==> config.mk <==
export PLATFORM = ihp-sg13g2
export DESIGN_NAME = comp_host_initiator_flat
export DESIGN_NICKNAME = d
export VERILOG_FILES = /design/src/rtl/comp_host_initiator_pkg.sv /design/src/rtl/comp_host_initiator_if.sv /design/src/rtl/comp_host_initiator_sat_counter.sv /design/src/rtl/comp_host_initiator.sv /design/src/flat_wrapper.sv
export SDC_FILE = /design/constraint.sdc
export NUM_CORES = 1
export LEC_CHECK = 0
export BUFFER_PORTS_ARGS = -buffer_cell sg13g2_buf_1
export CAP_MARGIN = 20
export CORE_MARGIN = 35
export CORE_UTILIZATION = 35
export DETAILED_ROUTE_END_ITERATION = 10
export PLACE_DENSITY = 0.72
export SYNTH_ARGS = -nofsm -noshare
export SYNTH_HDL_FRONTEND = slang
export SYNTH_SLANG_ARGS = --single-unit
==> constraint.sdc <==
create_clock -name clk -period 3.5 [get_ports clk]
set_input_delay 0.525 -clock clk [delete_from_list [all_inputs] [get_ports clk]]
set_output_delay 0.525 -clock clk [all_outputs]
set_load 0.02 [all_outputs]
==> src/rtl/comp_host_initiator_pkg.sv <==
// Shared widths, pin encodings and FSM states for the compression chip initiator.
package comp_pkg;

  localparam int DATA_W_DEF  = 80;
  localparam int CODE_W_DEF  = 8;
  localparam int TIMEOUT_DEF = 16;
  localparam int CNT_W_DEF   = 16;

  typedef enum logic [1:0] {
    CMD_NOP    = 2'b00,
    CMD_COMP   = 2'b01,
    CMD_DECOMP = 2'b10,
    CMD_ERR    = 2'b11
  } cmd_e;

  typedef enum logic [1:0] {
    RSP_NONE      = 2'b00,
    RSP_COMP_OK   = 2'b01,
    RSP_DECOMP_OK = 2'b10,
    RSP_ERR       = 2'b11
  } rsp_e;

  typedef enum logic [1:0] {
    ST_IDLE  = 2'b00,
    ST_ISSUE = 2'b01,
    ST_WAIT  = 2'b10,
    ST_HOLD  = 2'b11
  } state_e;

  // Only compress and decompress ever reach the chip.
  function automatic logic op_is_valid(input logic [1:0] op);
    return (op == CMD_COMP) || (op == CMD_DECOMP);
  endfunction

endpackage

==> src/rtl/comp_host_initiator_if.sv <==
// Host request/response handshakes plus the chip pin bundle driven by the initiator.
interface comp_host_initiator_if
  import comp_pkg::*;
#(
  parameter int DATA_W = DATA_W_DEF,
  parameter int CODE_W = CODE_W_DEF
);

  logic              req_valid;
  logic              req_ready;
  logic [1:0]        req_op;
  logic [DATA_W-1:0] req_data;
  logic [CODE_W-1:0] req_code;

  logic              rsp_valid;
  logic              rsp_ready;
  logic [1:0]        rsp_status;
  logic              rsp_timeout;
  logic [CODE_W-1:0] rsp_code;
  logic [DATA_W-1:0] rsp_data;

  logic [1:0]        chip_command;
  logic [DATA_W-1:0] chip_data;
  logic [CODE_W-1:0] chip_code;
  logic [1:0]        chip_response;
  logic [CODE_W-1:0] chip_compressed;
  logic [DATA_W-1:0] chip_decompressed;

  modport master (
    input  req_valid, req_op, req_data, req_code, rsp_ready,
    input  chip_response, chip_compressed, chip_decompressed,
    output req_ready, rsp_valid, rsp_status, rsp_timeout, rsp_code, rsp_data,
    output chip_command, chip_data, chip_code
  );

  modport slave (
    output req_valid, req_op, req_data, req_code, rsp_ready,
    output chip_response, chip_compressed, chip_decompressed,
    input  req_ready, rsp_valid, rsp_status, rsp_timeout, rsp_code, rsp_data,
    input  chip_command, chip_data, chip_code
  );

endinterface

==> src/rtl/comp_host_initiator_sat_counter.sv <==
// Saturating up-counter with synchronous clear; clear wins over increment.
module comp_sat_counter #(
  parameter int W = 8
) (
  input  logic         clk,
  input  logic         reset,
  input  logic         clr,
  input  logic         inc,
  output logic [W-1:0] q
);

  always_ff @(posedge clk or negedge reset) begin
    if (!reset) begin
      q <= '0;
    end else if (clr) begin
      q <= '0;
    end else if (inc && (q != {W{1'b1}})) begin
      q <= q + W'(1);
    end
  end

endmodule

==> src/rtl/comp_host_initiator.sv <==
// Host-side initiator for the compression chip: one-cycle command issue,
// bounded response wait, and a held result with a saturating error tally.
module comp_host_initiator
  import comp_pkg::*;
#(
  parameter int DATA_W  = DATA_W_DEF,
  parameter int CODE_W  = CODE_W_DEF,
  parameter int TIMEOUT = TIMEOUT_DEF,
  parameter int CNT_W   = CNT_W_DEF
) (
  input  logic                  clk,
  input  logic                  reset,
  comp_host_initiator_if.master bus,
  output logic [CNT_W-1:0]      err_count
);

  // state | meaning
  // IDLE  | req_ready high, waiting for a request
  // ISSUE | chip_command carries the op for this single cycle
  // WAIT  | command back to NOP, sampling chip_response against the timer
  // HOLD  | rsp_valid high, result frozen until rsp_ready

  localparam int TMR_W = $clog2(TIMEOUT + 1);

  localparam logic [1:0] S_IDLE  = ST_IDLE;
  localparam logic [1:0] S_ISSUE = ST_ISSUE;
  localparam logic [1:0] S_WAIT  = ST_WAIT;
  localparam logic [1:0] S_HOLD  = ST_HOLD;

  logic [1:0]        state;
  logic [TMR_W-1:0]  timer_q;
  logic [1:0]        resp;
  logic [CODE_W-1:0] cmp_code;
  logic [DATA_W-1:0] dec_word;
  logic              acc;
  logic              tmo_hit;
  logic              timer_clr;
  logic              timer_inc;
  logic              err_inc;

  assign resp     = bus.chip_response;
  assign cmp_code = bus.chip_compressed;
  assign dec_word = bus.chip_decompressed;

  always_comb begin
    acc       = (state == S_IDLE) && bus.req_ready && bus.req_valid;
    // Last WAIT edge: the timer has counted TIMEOUT-1 silent cycles already.
    tmo_hit   = (timer_q == TMR_W'(TIMEOUT - 1));
    timer_clr = (state == S_ISSUE);
    timer_inc = (state == S_WAIT) && (resp == RSP_NONE);
    err_inc   = (acc && !op_is_valid(bus.req_op)) ||
                ((state == S_WAIT) &&
                 ((resp == RSP_ERR) || ((resp == RSP_NONE) && tmo_hit)));
  end

  comp_sat_counter #(.W(TMR_W)) u_wait_timer (
    .clk   (clk),
    .reset (reset),
    .clr   (timer_clr),
    .inc   (timer_inc),
    .q     (timer_q)
  );

  comp_sat_counter #(.W(CNT_W)) u_err_counter (
    .clk   (clk),
    .reset (reset),
    .clr   (1'b0),
    .inc   (err_inc),
    .q     (err_count)
  );

  always_ff @(posedge clk or negedge reset) begin
    if (!reset) begin
      state            <= S_IDLE;
      bus.req_ready    <= 1'b0;
      bus.rsp_valid    <= 1'b0;
      bus.rsp_status   <= RSP_NONE;
      bus.rsp_timeout  <= 1'b0;
      bus.rsp_code     <= '0;
      bus.rsp_data     <= '0;
      bus.chip_command <= CMD_NOP;
      bus.chip_data    <= '0;
      bus.chip_code    <= '0;
    end else begin
      case (state)
        S_IDLE: begin
          if (acc) begin
            bus.req_ready <= 1'b0;
            if (op_is_valid(bus.req_op)) begin
              bus.chip_command <= bus.req_op;
              bus.chip_data    <= bus.req_data;
              bus.chip_code    <= bus.req_code;
              state            <= S_ISSUE;
            end else begin
              bus.rsp_status  <= RSP_ERR;
              bus.rsp_timeout <= 1'b0;
              bus.rsp_valid   <= 1'b1;
              state           <= S_HOLD;
            end
          end else begin
            bus.req_ready <= 1'b1;
          end
        end

        S_ISSUE: begin
          bus.chip_command <= CMD_NOP;
          state            <= S_WAIT;
        end

        S_WAIT: begin
          // A real response on the final cycle still beats the timeout.
          if (resp != RSP_NONE) begin
            bus.rsp_status <= resp;
            if (resp == RSP_COMP_OK) begin
              bus.rsp_code <= cmp_code;
            end
            if (resp == RSP_DECOMP_OK) begin
              bus.rsp_data <= dec_word;
            end
            bus.rsp_valid <= 1'b1;
            state         <= S_HOLD;
          end else if (tmo_hit) begin
            bus.rsp_status  <= RSP_ERR;
            bus.rsp_timeout <= 1'b1;
            bus.rsp_valid   <= 1'b1;
            state           <= S_HOLD;
          end
        end

        S_HOLD: begin
          if (bus.rsp_ready) begin
            bus.rsp_valid   <= 1'b0;
            bus.rsp_timeout <= 1'b0;
            bus.req_ready   <= 1'b1;
            state           <= S_IDLE;
          end
        end
      endcase
    end
  end

endmodule
==> src/flat_wrapper.sv <==
// flat-port wrapper written by rule: the top's interface ports become plain ports
module comp_host_initiator_flat import comp_pkg::*;
#(
  parameter int DATA_W  = DATA_W_DEF,
  parameter int CODE_W  = CODE_W_DEF,
  parameter int TIMEOUT = TIMEOUT_DEF,
  parameter int CNT_W   = CNT_W_DEF
)
  (clk, reset, err_count, bus_req_valid, bus_req_op, bus_req_data, bus_req_code, bus_rsp_ready, bus_chip_response, bus_chip_compressed, bus_chip_decompressed, bus_req_ready, bus_rsp_valid, bus_rsp_status, bus_rsp_timeout, bus_rsp_code, bus_rsp_data, bus_chip_command, bus_chip_data, bus_chip_code);
  comp_host_initiator_if #(.DATA_W(DATA_W), .CODE_W(CODE_W)) bus_i ();
  input  logic clk;
  input  logic reset;
  output logic [CNT_W-1:0] err_count;
  input wire logic [$bits(bus_i.req_valid)-1:0] bus_req_valid;
  input wire logic [$bits(bus_i.req_op)-1:0] bus_req_op;
  input wire logic [$bits(bus_i.req_data)-1:0] bus_req_data;
  input wire logic [$bits(bus_i.req_code)-1:0] bus_req_code;
  input wire logic [$bits(bus_i.rsp_ready)-1:0] bus_rsp_ready;
  input wire logic [$bits(bus_i.chip_response)-1:0] bus_chip_response;
  input wire logic [$bits(bus_i.chip_compressed)-1:0] bus_chip_compressed;
  input wire logic [$bits(bus_i.chip_decompressed)-1:0] bus_chip_decompressed;
  output wire logic [$bits(bus_i.req_ready)-1:0] bus_req_ready;
  output wire logic [$bits(bus_i.rsp_valid)-1:0] bus_rsp_valid;
  output wire logic [$bits(bus_i.rsp_status)-1:0] bus_rsp_status;
  output wire logic [$bits(bus_i.rsp_timeout)-1:0] bus_rsp_timeout;
  output wire logic [$bits(bus_i.rsp_code)-1:0] bus_rsp_code;
  output wire logic [$bits(bus_i.rsp_data)-1:0] bus_rsp_data;
  output wire logic [$bits(bus_i.chip_command)-1:0] bus_chip_command;
  output wire logic [$bits(bus_i.chip_data)-1:0] bus_chip_data;
  output wire logic [$bits(bus_i.chip_code)-1:0] bus_chip_code;
  assign bus_i.req_valid = bus_req_valid;
  assign bus_i.req_op = bus_req_op;
  assign bus_i.req_data = bus_req_data;
  assign bus_i.req_code = bus_req_code;
  assign bus_i.rsp_ready = bus_rsp_ready;
  assign bus_i.chip_response = bus_chip_response;
  assign bus_i.chip_compressed = bus_chip_compressed;
  assign bus_i.chip_decompressed = bus_chip_decompressed;
  assign bus_req_ready = bus_i.req_ready;
  assign bus_rsp_valid = bus_i.rsp_valid;
  assign bus_rsp_status = bus_i.rsp_status;
  assign bus_rsp_timeout = bus_i.rsp_timeout;
  assign bus_rsp_code = bus_i.rsp_code;
  assign bus_rsp_data = bus_i.rsp_data;
  assign bus_chip_command = bus_i.chip_command;
  assign bus_chip_data = bus_i.chip_data;
  assign bus_chip_code = bus_i.chip_code;
  comp_host_initiator #(.DATA_W(DATA_W), .CODE_W(CODE_W), .TIMEOUT(TIMEOUT), .CNT_W(CNT_W)) u_core (.clk(clk), .reset(reset), .bus(bus_i), .err_count(err_count));
endmodule
==> ihp-sg13g2_excerpts/config.mk <==
# From ihp-sg13g2/config.mk (excerpt)
# The design's config.mk overrides what is set with ?=.
export DONT_USE_CELLS += \
sg13g2_lgcp_1 \
sg13g2_sighold \
sg13g2_slgcp_1 \
sg13g2_dfrbp_2
export IO_PLACER_V ?= Metal2
export IO_PLACER_H ?= Metal3
export MIN_ROUTING_LAYER    ?= Metal2
export MAX_ROUTING_LAYER    ?= Metal5
==> ihp-sg13g2_excerpts/tech.lef <==
# From ihp-sg13g2/lef/sg13g2_tech.lef (excerpt)
LAYER Metal2
  TYPE ROUTING ;
  DIRECTION VERTICAL ;
  PITCH 0.48 ;
  WIDTH 0.20 ;
END Metal2
LAYER Metal3
  TYPE ROUTING ;
  DIRECTION HORIZONTAL ;
  PITCH 0.42 ;
  WIDTH 0.20 ;
END Metal3
LAYER Metal4
  TYPE ROUTING ;
  DIRECTION VERTICAL ;
  PITCH 0.48 ;
  WIDTH 0.20 ;
END Metal4
LAYER Metal5
  TYPE ROUTING ;
  DIRECTION HORIZONTAL ;
  PITCH 0.42 ;
  WIDTH 0.20 ;
END Metal5
# From ihp-sg13g2/lef/sg13g2_stdcell.lef (excerpt)
SITE CoreSite
  CLASS CORE ;
  SIZE 0.48 BY 3.78 ;
END CoreSite
==> ihp-sg13g2_excerpts/setRC.tcl <==
# From ihp-sg13g2/setRC.tcl (excerpt)
# Resistance in kohm and capacitance in pF, per um of wire. Final timing uses extracted values instead.
set_layer_rc -layer Metal2 -resistance 2.53519E-03 -capacitance 1.69121E-04
set_layer_rc -layer Metal3 -resistance 1.54329E-03 -capacitance 1.82832E-04
set_layer_rc -layer Metal4 -resistance 6.31424E-04 -capacitance 1.66454E-04
set_layer_rc -layer Metal5 -resistance 6.84051E-04 -capacitance 8.57431E-05
set_wire_rc -signal -resistance 2.07259E-03 -capacitance 1.73072E-04
set_wire_rc -clock -resistance 2.48603E-03 -capacitance 1.44812E-04
==> ihp-sg13g2_excerpts/cells.lib <==
/* Excerpt of the cell library that the flow read, with its values unchanged. Cells: for some kinds
   of gate, the type with the most instances after synthesis of the first run. It also covers part
   of the worst setup path after synthesis of the first run. Some of that path's arcs have their
   delay table, in full. Of an arc's conditions, only those that set its delay on the path are kept.
   The other tables are samples, cut to their first index points. Other cells, attributes and tables
   are omitted. */
/* ihp-sg13g2/lib/sg13g2_stdcell_typ_1p20V_25C.lib */
library (sg13g2_stdcell_typ_1p20V_25C) {
  delay_model : table_lookup;
  capacitive_load_unit (1,pf);
  leakage_power_unit : "1pW";
  time_unit : "1ns";
  voltage_unit : "1V";
  nom_temperature : 25;
  nom_voltage : 1.2;
  operating_conditions (sg13g2_stdcell_typ_1p20V_25C) {
    process : 1;
    temperature : 25;
    voltage : 1.2;
  }
  lu_table_template (TIMING_DELAY_7x7ds1) {
    variable_1 : input_net_transition;
    variable_2 : total_output_net_capacitance;
  }
  power_lut_template (passive_POWER_7x1ds1) {
    variable_1 : input_transition_time;
  }
  cell (sg13g2_buf_4) {
    area : 14.5152;
    pin (X) {
      direction : "output";
      function : "A";
      max_capacitance : 1.2;
      timing () {
        related_pin : "A";
        timing_sense : positive_unate;
        timing_type : combinational;
        cell_fall (TIMING_DELAY_7x7ds1) {
          index_1 ("0.0186, 0.0966, 0.174, 0.3294, 0.6408, 1.263, 2.5074");
          index_2 ("0.001, 0.0936, 0.156, 0.2592, 0.432, 0.72, 1.2");
          values ( \
            "0.0624446, 0.126646, 0.162059, 0.219971, 0.3164, 0.47678, 0.744084", \
            "0.0998451, 0.165055, 0.200625, 0.258456, 0.354944, 0.515315, 0.782426", \
            "0.124525, 0.191821, 0.227359, 0.285247, 0.381483, 0.541902, 0.809068", \
            "0.159644, 0.231784, 0.267445, 0.325087, 0.421314, 0.581694, 0.848629", \
            "0.206049, 0.287523, 0.324136, 0.381138, 0.476863, 0.636349, 0.903047", \
            "0.260422, 0.356317, 0.393672, 0.451581, 0.546171, 0.704788, 0.970741", \
            "0.316414, 0.433542, 0.476436, 0.536923, 0.632485, 0.792146, 1.05667" \
          );
        }
      }
    }
    pin (A) {
      direction : "input";
      capacitance : 0.00370215;
      rise_capacitance : 0.0038592;
      fall_capacitance : 0.00354511;
    }
  }
  cell (sg13g2_dfrbpq_1) {
    area : 48.9888;
    cell_leakage_power : 510.516;
    pin (Q) {
      direction : "output";
      function : "IQ";
      max_capacitance : 0.3;
    }
    pin (CLK) {
      direction : "input";
      capacitance : 0.00276968;
      rise_capacitance : 0.00296935;
      fall_capacitance : 0.00253673;
      internal_power () {
        rise_power (passive_POWER_7x1ds1) {
          index_1 ("0.0186, 0.0966");
          values ( \
            "0.0110468, 0.0106605" \
          );
        }
      }
    }
    pin (D) {
      direction : "input";
      capacitance : 0.00141962;
      rise_capacitance : 0.00140953;
      fall_capacitance : 0.00142972;
    }
    pin (RESET_B) {
      direction : "input";
      capacitance : 0.00508666;
      rise_capacitance : 0.00509659;
      fall_capacitance : 0.00507838;
    }
    ff (IQ,IQN) {
      clear : "RESET_B'";
      clocked_on : "CLK";
      next_state : "D";
    }
  }
  cell (sg13g2_inv_1) {
    area : 5.4432;
    cell_leakage_power : 63.0032;
    pin (Y) {
      direction : "output";
      function : "!(A)";
      max_capacitance : 0.3;
    }
    pin (A) {
      direction : "input";
      capacitance : 0.00286745;
      rise_capacitance : 0.0029192;
      fall_capacitance : 0.00281571;
    }
  }
  cell (sg13g2_mux2_1) {
    area : 18.144;
    cell_leakage_power : 246.339;
    pin (X) {
      direction : "output";
      function : "(!S*A0)+(S*A1)";
      max_capacitance : 0.3;
    }
    pin (A0) {
      direction : "input";
      capacitance : 0.00278055;
      rise_capacitance : 0.00282301;
      fall_capacitance : 0.00273808;
    }
    pin (A1) {
      direction : "input";
      capacitance : 0.00288461;
      rise_capacitance : 0.0029269;
      fall_capacitance : 0.00284232;
    }
    pin (S) {
      direction : "input";
      capacitance : 0.00505031;
      rise_capacitance : 0.00509659;
      fall_capacitance : 0.00500403;
    }
  }
  cell (sg13g2_nor3_2) {
    area : 16.3296;
    pin (Y) {
      direction : "output";
      function : "!(A+B+C)";
      max_capacitance : 0.6;
      timing () {
        related_pin : "A";
        timing_sense : negative_unate;
        timing_type : combinational;
        cell_rise (TIMING_DELAY_7x7ds1) {
          index_1 ("0.0186, 0.0966, 0.174, 0.3294, 0.6408, 1.263, 2.5074");
          index_2 ("0.001, 0.0468, 0.078, 0.1296, 0.216, 0.36, 0.6");
          values ( \
            "0.0698204, 0.274513, 0.411829, 0.638429, 1.01783, 1.65016, 2.70379", \
            "0.0948904, 0.301871, 0.439684, 0.66699, 1.04692, 1.67923, 2.73304", \
            "0.109775, 0.323608, 0.461461, 0.688967, 1.06903, 1.70201, 2.75691", \
            "0.128533, 0.362803, 0.502901, 0.731004, 1.11134, 1.74478, 2.79978", \
            "0.149125, 0.428172, 0.57874, 0.814054, 1.19694, 1.83053, 2.88534", \
            "0.168562, 0.527175, 0.698296, 0.957682, 1.35908, 2.00138, 3.05584", \
            "0.199321, 0.666973, 0.881741, 1.18385, 1.63132, 2.31513, 3.39595" \
          );
        }
      }
    }
    pin (A) {
      direction : "input";
      capacitance : 0.00575969;
      rise_capacitance : 0.00569391;
      fall_capacitance : 0.00582547;
    }
    pin (B) {
      direction : "input";
      capacitance : 0.0057518;
      rise_capacitance : 0.00575015;
      fall_capacitance : 0.00575344;
    }
    pin (C) {
      direction : "input";
      capacitance : 0.00557185;
      rise_capacitance : 0.00574315;
      fall_capacitance : 0.00540054;
    }
  }
  cell (sg13g2_xor2_1) {
    area : 14.5152;
    pin (X) {
      direction : "output";
      function : "(A^B)";
      max_capacitance : 0.3;
      timing () {
        related_pin : "B";
        timing_sense : positive_unate;
        timing_type : combinational;
        when : "!A";
        cell_rise (TIMING_DELAY_7x7ds1) {
          index_1 ("0.0186, 0.0966, 0.174, 0.3294, 0.6408, 1.263, 2.5074");
          index_2 ("0.001, 0.0234, 0.039, 0.0648, 0.108, 0.18, 0.3");
          values ( \
            "0.0748588, 0.203347, 0.292217, 0.440351, 0.688996, 1.10486, 1.79748", \
            "0.106176, 0.236836, 0.326459, 0.474968, 0.723575, 1.1395, 1.83238", \
            "0.127468, 0.258204, 0.347816, 0.496313, 0.745252, 1.16054, 1.85355", \
            "0.158904, 0.289961, 0.379787, 0.528071, 0.776976, 1.1926, 1.8856", \
            "0.203132, 0.33678, 0.426962, 0.574869, 0.823816, 1.23898, 1.93141", \
            "0.26273, 0.40308, 0.493507, 0.641577, 0.890709, 1.30495, 1.99694", \
            "0.338786, 0.497061, 0.586137, 0.734581, 0.983348, 1.39776, 2.08997" \
          );
        }
      }
    }
    pin (A) {
      direction : "input";
      capacitance : 0.00574527;
      rise_capacitance : 0.00581365;
      fall_capacitance : 0.00567688;
    }
    pin (B) {
      direction : "input";
      capacitance : 0.00513561;
      rise_capacitance : 0.00521677;
      fall_capacitance : 0.00505445;
    }
  }
}
* Cells and area after synthesis of the first run, for the excerpt's cell types
Instances and area:
- dfrbpq_1 | number 206, total area 10091.7 µm²
- mux2_1 | number 178, total area 3229.6 µm²
- inv_1 | number 19, total area 103.4 µm²
- xor2_1 | number 6, total area 87.1 µm²
- buf_4 | number 2, total area 29.0 µm²
- nor3_2 | number 1, total area 16.3 µm²
- types not in the excerpt (25) | number 130, total area 1324.4 µm²
- total | number 542, total area 14881.6 µm²

* Worst setup path after synthesis of the first run, arc by arc
No wires, ideal clock.
Launch: path type input to register, input arrival 0.5250 ns
Arcs:
- nor3_2 | arc A->Y, transitions fall->rise, slew at the input 0.0000 ns, load 0.0271 pF, cell delay 0.1801 ns
- a221oi_1 | arc B2->Y, transitions rise->fall, slew at the input 0.2042 ns, load 0.0036 pF, cell delay 0.1196 ns
- buf_4 | arc A->X, transitions fall->fall, slew at the input 0.0850 ns, load 0.0320 pF, cell delay 0.1161 ns
- buf_16 | arc A->X, transitions fall->fall, slew at the input 0.0407 ns, load 0.0335 pF, cell delay 0.0795 ns
- nor4_1 | arc B->Y, transitions fall->rise, slew at the input 0.0230 ns, load 0.0052 pF, cell delay 0.1626 ns
- xor2_1 | arc B->X, transitions rise->rise, slew at the input 0.1554 ns, load 0.0014 pF, cell delay 0.1248 ns
End of the path: arrival time 1.3076 ns, data required time 3.3742 ns, slack 2.0665 ns

==> results of run 1 <==
-- sequential cells by signal, indices dropped and copies added (netlist names) --
| register | flops |
|---|---|
| u_core.bus.rsp_timeout | 1 |
| u_core.bus.rsp_data | 80 |
| u_core.bus.chip_code | 8 |
| u_core.bus.chip_data | 80 |
| u_core.u_wait_timer.q | 5 |
| u_core.bus.req_ready | 1 |
| u_core.state | 2 |
| u_core.bus.rsp_valid | 1 |
| u_core.bus.rsp_status | 2 |
| u_core.u_err_counter.q | 16 |
| u_core.bus.chip_command | 2 |
| u_core.bus.rsp_code | 8 |
-- worst max-delay path, delay by kind of cell, from the launching register on --
family / cells / cell delay (ns)
buffers and inverters: 4 / 0.71
and+or+nand+nor: 2 / 0.56
DFF: 1 / 0.21
muxes: 1 / 0.20
-- power groups by stage --
stage	registers [mW]	logic [mW]	clock network [mW]
finish	5.02	2.44	1.92
global route	5.11	2.64	2.02
detailed placement	5.04	2.48	0
floorplan	5.60	0.864	0
CTS	5.03	2.50	1.95
global placement	5.02	2.46	0
-- final cells by class --
class	instances	area share, %
clock buffers	33	7.20
repair buffers	448	16.9
flip-flops and latches	206	52.4
inverters	19	0.537
clock inverters	1	0.0377
multi-input cells	293	22.9
-- final timing paths --
| path | startpoint | slack [ns] | to |
|---|---|---|---|
| setup / recovery | u_core.state[1] | 1.69 | u_core.bus.rsp_data[48] |
| max in group asynchronous | reset | 2.00 | u_core.bus.chip_data[70] |
| setup reg to reg | u_core.state[1] | 1.69 | u_core.bus.rsp_data[48] |
| min in group asynchronous | reset | 0.56 | u_core.bus.rsp_data[11] |
| hold reg to reg | u_core.bus.rsp_status[0] | 0.29 | u_core.bus.rsp_status[0] |
| hold / removal | u_core.bus.rsp_status[0] | 0.29 | u_core.bus.rsp_status[0] |
-- metal layers --
layer   part of all wire, %  global-route usage (%)  vias up  wire [um]
Metal3                   47                    11.5       59      19300
Metal1                    -                       -     2997          -
Metal5                    0                       0        -          0
Metal4                  1.7                   0.283        0        714
Metal2                   51                    15.8     2596      21000
-- cells by family after synthesis --
group                     Yosys count  share of synthesized area (%)
DFF                               206                           67.8
muxes                             178                           21.7
and+or+nand+nor                    72                           4.71
buffers and inverters              43                           2.52
AOI/OAI and AO/OA                  32                           2.18
xor gates and xnor gates           11                           1.07
-- through the flow --
stage | cell area [um2] | std cells | power, mW | util [%]
after floorplan | 14900 | 542 | 6.46 | -
after global placement | 17900 | 966 | 7.48 | 43.3
after detailed placement | 17900 | 966 | 7.52 | 43.3
after CTS | 19300 | 1000 | 9.47 | 46.7
after global routing | 19300 | 1000 | 9.77 | 46.7
final | 19300 | 1000 | 9.37 | 46.7
-- placed cells by master (no fill, tap or decap), types with 4 or more instances in the layout --
master    Yosys  routed
buf_2         4       4
nand3_1       6       6
buf_16        2      28
a22oi_1       4       4
nand2b_1      7       7
inv_1        19      19
nor2b_1       5       5
o21ai_1      12      12
nor2_1        8       8
buf_1        16     443
nand2_1      16      16
mux2_1      178     178
dfrbpq_1    206     206
nor3_1        7       7
xnor2_1       5       5
buf_8         0       5
xor2_1        6       6
a21oi_1      10      10
==> results_dict.tcl, run 1 <==
set metrics [dict create \
    antenna_found_initial 0 \
    fin_skew_ns 0.00644 \
    setup_violations 0 \
    syn_area_per_cell_um2 27.5 \
    clock-sinks 206 \
    multi_input_area_um2 4410 \
    crit_required_ns 3.67 \
    hold_violations 0 \
    setup_tns_ns 0 \
    via_count 5652 \
    p_int_mw 6.93 \
    grt_max_degree 9 \
    overflow 0 \
    clk_pin_slew_worst_paths_ns 0.03 \
    rr_worst_depth 7 \
    hp-class "register to register" \
    synth_common_cells "206 x dfrbpq_1, 178 x mux2_1, 19 x inv_1" \
    die_w_um 276 \
    ir_worst_vdd_mv 3.25 \
    synthFlopType "dfrbpq_1" \
    cp-start-kind "register" \
    whs_ns 0.290 \
    seqCellArea_um2 10100 \
    critPathMostFrequentCell "buf_1" \
    drtAntennaViolNets 0 \
    avgViaCountPerCell 5.65 \
    pin_count 383 \
    pre_cts_ws_ns 1.38 \
    cts_setup_buffers 0 \
    grt_use_total_pct 6.81 \
    wl_um 41000 \
    fin_crit_sh_pct 51.7 \
    htree_levels 2 \
    drt_iter0_drc 279 \
    max_stage_delay_ns 0.47 \
    cts_made_buffers 31 \
    rsz0062_at_grt "false" \
    worst_slew_pin_slew_ns 0.582 \
    layout.nets 1183 \
    yosysTopAreaCell "dfrbpq_1" \
    grt_pass1_vias 6228 \
    cts_root_buffer "buf_8" \
    row_count 53 \
    place_congestion 0.609 \
    critPathMaxFanout 7 \
    fin_ws_ns 1.69 \
    yosys.area.top_type_share_pct 67.8 \
    timing.slew.headroom_pct 76.8 \
    cp_slowest_cell "nor3_1" \
    place.port_buffers 382 \
    antenna_cells 0 \
    synth_cell_types 31 \
    yosysSeqAreaShare_pct 67.8 \
    cts_tree "done" \
    drive_gt1_share_pct 4.50 \
    synth.area.top_cells "dfrbpq_1 68%, mux2_1 22%, buf_1 0.78%" \
    netlist_instances 542 \
    floorplan.initialDensity_pct 36.1 \
    worstPathCellList "buf_1 > nand2b_2 > nor3_1 > buf_2 > buf_1 > buf_1 > mux2_1" \
    core_area_um2 41300 \
    cap_violations 0 \
    p_clk_share_pct 20.5 \
    insertion_delay_ns 0.30 \
    yosysWarnings 1 \
    nWellTaps 0 \
    die_area_um2 76300 \
    status "finished, final reports clean" \
    synth-seq-cells 206 \
    wl_per_cell_um 41.0 \
    hold-path-cell-count 2 \
    seqPwrFrac_pct 53.5 \
    grt_first_pass_wirelength_um 56200 \
    fillers 2258 \
    drv_fanout 0 \
    hpwlAfterDp_um 35100 \
    yosysMostFrequentCell "dfrbpq_1" \
    arrival_ns 1.98 \
    drc 0 \
    fmax_mhz 552 \
    dr.pass1.iters 4 \
    pwr-share-comb_pct 26.0 \
    synth_area_um2 14900 \
    synth_nets 726 \
    path_class "register to register" \
    cts_resized 0 \
    powerDensity_nw_per_um2 486 \
    area_delta_synth_final_pct 29.5 \
    p_sw_share_pct 26.1 \
    clock_path_buffers 3 \
    p_leak_nw 1520 \
    cp-end-kind "register" \
    die_y_um 276 \
    min_period_ns 1.81 \
    cts_hold_buf 0 \
    p_sw_mw 2.45 \
    slew_violations 0 \
]
No activity file was read; power rests on OpenSTA's default activity.
==> inputs of run 2 (changes only) <==
Settings changed: PLACE_DENSITY 0.72 to 0.74.
Clock period 3.5 ns to 1.5 ns, I/O delays scaled along.
==> results_dict.tcl, run 2 (synthesis results as in run 1) <==
set metrics [dict create \
    status "finished, final reports clean" \
    clock-sinks 206 \
    overflow 0 \
    hp-class "primary input to register" \
    drc 0 \
    cts_hold_buf 0 \
    post_dp_cell_area_um2 18100 \
    ir_worst_vdd_mv 16.1 \
    wl_per_cell_um 41.1 \
    hold_violations 0 \
    htree_levels 2 \
    timing.slew.headroom_pct 89.4 \
    grt_first_pass_wirelength_um 57600 \
    cp-start-kind "register" \
    fin_crit_sh_pct 89.5 \
    top_regs "u_core.bus.chip_data (80), u_core.bus.rsp_data (80), u_core.u_err_counter.q (16)" \
    nWellTaps 0 \
    r2r_slack_ns 0.16 \
    cts_root_buffer "buf_8" \
    clk_pin_slew_worst_paths_ns 0.03 \
    antenna_found_initial 0 \
    setup_violations 0 \
    wl_metal3_um 17900 \
    min_period_ns 1.34 \
    p_leak_nw 1500 \
    drive_gt1_share_pct 7.03 \
    floorplan.initialDensity_pct 36.1 \
    area_delta_synth_final_pct 31.2 \
    layout.nets 1193 \
    critPathMaxFanout 8 \
    layout_common_cells "427 x buf_1, 206 x dfrbpq_1, 178 x mux2_1" \
    rr_worst_depth 7 \
    metal4WireLength_um 431 \
    slew_violations 0 \
    worstReg2RegEnd "u_core.u_err_counter.q[7]" \
    via_count 5883 \
    crit-reg2reg-launch "u_core.state[0]" \
    pre_cts_ws_ns 0.125 \
    cts_tree "done" \
    clock_path_buffers 3 \
    drv_fanout 0 \
    cts_made_buffers 31 \
    powerDensity_nw_per_um2 1130 \
    critPathLaunch "u_core.state[0]" \
    fin_ws_ns 0.158 \
    rsz0062_at_grt "false" \
    fmax_mhz 745 \
    hpwlAfterDp_um 35700 \
    drtAntennaViolNets 0 \
    grt_max_degree 9 \
    drt_iter0_drc 271 \
    crit_required_ns 1.66 \
    wl_um 41500 \
    worst_slew_pin_slew_ns 0.267 \
    arrival_ns 1.50 \
    die_area_um2 76300 \
    die_y_um 276 \
    cap_violations 0 \
    avgViaCountPerCell 5.82 \
    die_w_um 276 \
    pin_count 383 \
    cp-end-kind "register" \
    mostFrequentLayoutCell "buf_1" \
    whs_ns 0.116 \
    cts_setup_buffers 0 \
    core_area_um2 41300 \
    dr.pass1.iters 4 \
    path_class "register to register" \
    insertion_delay_ns 0.30 \
    setup_tns_ns 0 \
    grt_pass1_vias 6420 \
    row_count 53 \
    grt_use_total_pct 6.94 \
    cp-endpoint "u_core.u_err_counter.q[7]" \
    place_congestion 0.604 \
    antenna_cells 0 \
    cts_resized 0 \
    fin_skew_ns 0.00757 \
    wl_metal2_um 23200 \
    final_cell_area_um2 19500 \
    place.port_buffers 382 \
]
==> run 2: layout make-up <==
cell class / instances / area (um2)
Sequential cell: 206 / 10100
Timing Repair Buffer: 458 / 3530
Fill cell: 2298 / 21700
Clock buffer: 33 / 1390
Clock inverter: 1 / 7.26
Inverter: 19 / 103
Multi-Input combinational cell: 293 / 4410
==> run 2: power by group <==
group,internal (mW),switching [mW]
registers,10.9,0.857
logic,2.41,3.36
clock network,2.94,1.53
==> run 2: worst max-delay path, cell delays in order, from the launching register on <==
cell and delay (ns):
dfrbpq_1 0.21, nor2_2 0.12, nor2b_1 0.19, a221oi_1 0.15
buf_8 0.12, buf_1 0.11, nor3_1 0.19, xnor2_1 0.13
==> run 2: worst min-delay path by stage <==
stage	startpoint	endpoint	slack (ns)	cells after the start
2_1_floorplan	u_core.u_wait_timer.q[3]	u_core.u_wait_timer.q[3]	0.28	2
3_3_place_gp	u_core.bus.rsp_status[1]	u_core.bus.rsp_status[1]	0.28	2
3_5_place_dp	u_core.bus.rsp_status[1]	u_core.bus.rsp_status[1]	0.28	2
4_1_cts	bus_req_data[3]	u_core.bus.chip_data[3]	0.09	2
5_1_grt	bus_req_data[50]	u_core.bus.chip_data[50]	0.08	2
6_report	bus_chip_decompressed[63]	u_core.bus.rsp_data[63]	0.12	2
==> run 2: per-stage QoR <==
step           power (mW)  instances  utilization [%]
2_1_floorplan        15.1        542                -
3_3_place_gp         17.5        976             44.0
3_5_place_dp         17.7        976             44.0
4_1_cts              22.2       1010             47.3
5_1_grt              22.9       1010             47.3
6_report             22.0       1010             47.3
==> run 2: layer usage <==
metal	vias up	part of all wire, %	GRT usage [%]
Metal1	3016	-	-
Metal2	2818	56	17.6
Metal3	49	43	10.8
Metal4	0	1.0	0
Metal5	-	0	0
==> inputs of run 3 (changes only) <==
Settings changed: MAX_ROUTING_LAYER set to Metal4.
==> results_dict.tcl, run 3 (synthesis results as in run 1) <==
set metrics [dict create \
    mostFrequentLayoutCell "buf_1" \
    whs_ns 0.115 \
    cts_tree "done" \
    stdcell_count 1010 \
    grt_max_degree 9 \
    clk_pin_slew_worst_paths_ns 0.03 \
    p_leak_nw 1500 \
    place.port_buffers 382 \
    cts_hold_buf 0 \
    fin_ws_ns 0.152 \
    drv_fanout 0 \
    die_y_um 276 \
    cts_made_buffers 31 \
    crit_required_ns 1.66 \
    path_class "register to register" \
    drtAntennaViolNets 0 \
    drc 0 \
    hpwlAfterDp_um 35700 \
    cts_root_buffer "buf_8" \
    setup_violations 0 \
    pin_count 383 \
    worst_slew_pin_slew_ns 0.267 \
    clock-sinks 206 \
    via_count 5928 \
    floorplan.initialDensity_pct 36.1 \
    cts_setup_buffers 0 \
    die_area_um2 76300 \
    final_cell_area_um2 19500 \
    slew_violations 0 \
    powerDensity_nw_per_um2 1120 \
    wl_per_cell_um 41.3 \
    grt_pass1_vias 6443 \
    hold_violations 0 \
    dr.pass1.iters 4 \
    core_area_um2 41300 \
    die_w_um 276 \
    dp.cells 976 \
    cts_resized 0 \
    fmax_mhz 742 \
    fin_skew_ns 0.00989 \
    antenna_cells 0 \
    critPathMaxFanout 8 \
    layout_common_cells "427 x buf_1, 206 x dfrbpq_1, 178 x mux2_1" \
    setup_tns_ns 0 \
    cap_violations 0 \
    timing.slew.headroom_pct 89.4 \
    status "finished, final reports clean" \
    nWellTaps 0 \
    arrival_ns 1.51 \
    drive_gt1_share_pct 7.03 \
    wl_um 41700 \
    ir_worst_vdd_mv 16.1 \
    drt_iter0_drc 245 \
    cp-start-kind "register" \
    min_period_ns 1.35 \
    post_dp_cell_area_um2 18100 \
    clock_path_buffers 3 \
    antenna_found_initial 0 \
    cp-end-kind "register" \
    avgViaCountPerCell 5.87 \
    pre_cts_ws_ns 0.125 \
    top_regs "u_core.bus.chip_data (80), u_core.bus.rsp_data (80), u_core.u_err_counter.q (16)" \
    area_delta_synth_final_pct 31.2 \
    fillers 2298 \
    overflow 0 \
    total_power_mw 22.0 \
    hp-class "primary input to register" \
    insertion_delay_ns 0.30 \
    row_count 53 \
    grt_first_pass_wirelength_um 57700 \
    fin_crit_sh_pct 89.9 \
    layout.nets 1193 \
    final_util_pct 47.3 \
    htree_levels 2 \
    grt_use_total_pct 9.57 \
    rsz0062_at_grt "false" \
    place_congestion 0.760 \
]
run 3: layout make-up:
type                            instances  area [um2]  area share, %
Timing Repair Buffer                  458        3530           18.1
Multi-Input combinational cell        293        4410           22.6
Clock inverter                          1        7.26         0.0372
Sequential cell                       206       10100           51.7
Clock buffer                           33        1390           7.11
Inverter                               19         103          0.529
run 3: path summary, 6_finish.rpt:
check                                           from  depth (start not counted)                   endpoint  slack [ns]
max                                  u_core.state[0]                          7  u_core.u_err_counter.q[7]        0.15
min in group asynchronous                      reset                          2   u_core.bus.chip_data[51]        0.24
min reg2reg                 u_core.bus.rsp_status[1]                          2   u_core.bus.rsp_status[1]        0.29
max reg2reg                          u_core.state[0]                          7  u_core.u_err_counter.q[7]        0.15
max in group asynchronous                      reset                          4   u_core.bus.chip_data[78]        0.74
min                        bus_chip_decompressed[63]                          2    u_core.bus.rsp_data[63]        0.12
run 3: power by group:
group	total (mW)	switching (mW)	internal (mW)
clock	4.47	1.52	2.94
sequential	11.7	0.851	10.9
combinational	5.77	3.36	2.41
total	22.0	5.74	16.2
run 3: routing by layer:
| metal | vias up | GRT usage [%] | routed length, um |
|---|---|---|---|
| Metal1 | 3012 | - | - |
| Metal2 | 2860 | 17.6 | 23100 |
| Metal3 | 56 | 10.8 | 18000 |
| Metal4 | 0 | 0 | 525 |
| Metal5 | - | - | 0 |
run 3: worst max-delay path, cell delays in order (launching register included):
cell and delay (ns):
dfrbpq_1 0.21, nor2_2 0.12, nor2b_1 0.19, a221oi_1 0.14, buf_8 0.12, buf_1 0.12
nor3_1 0.19, xnor2_1 0.13
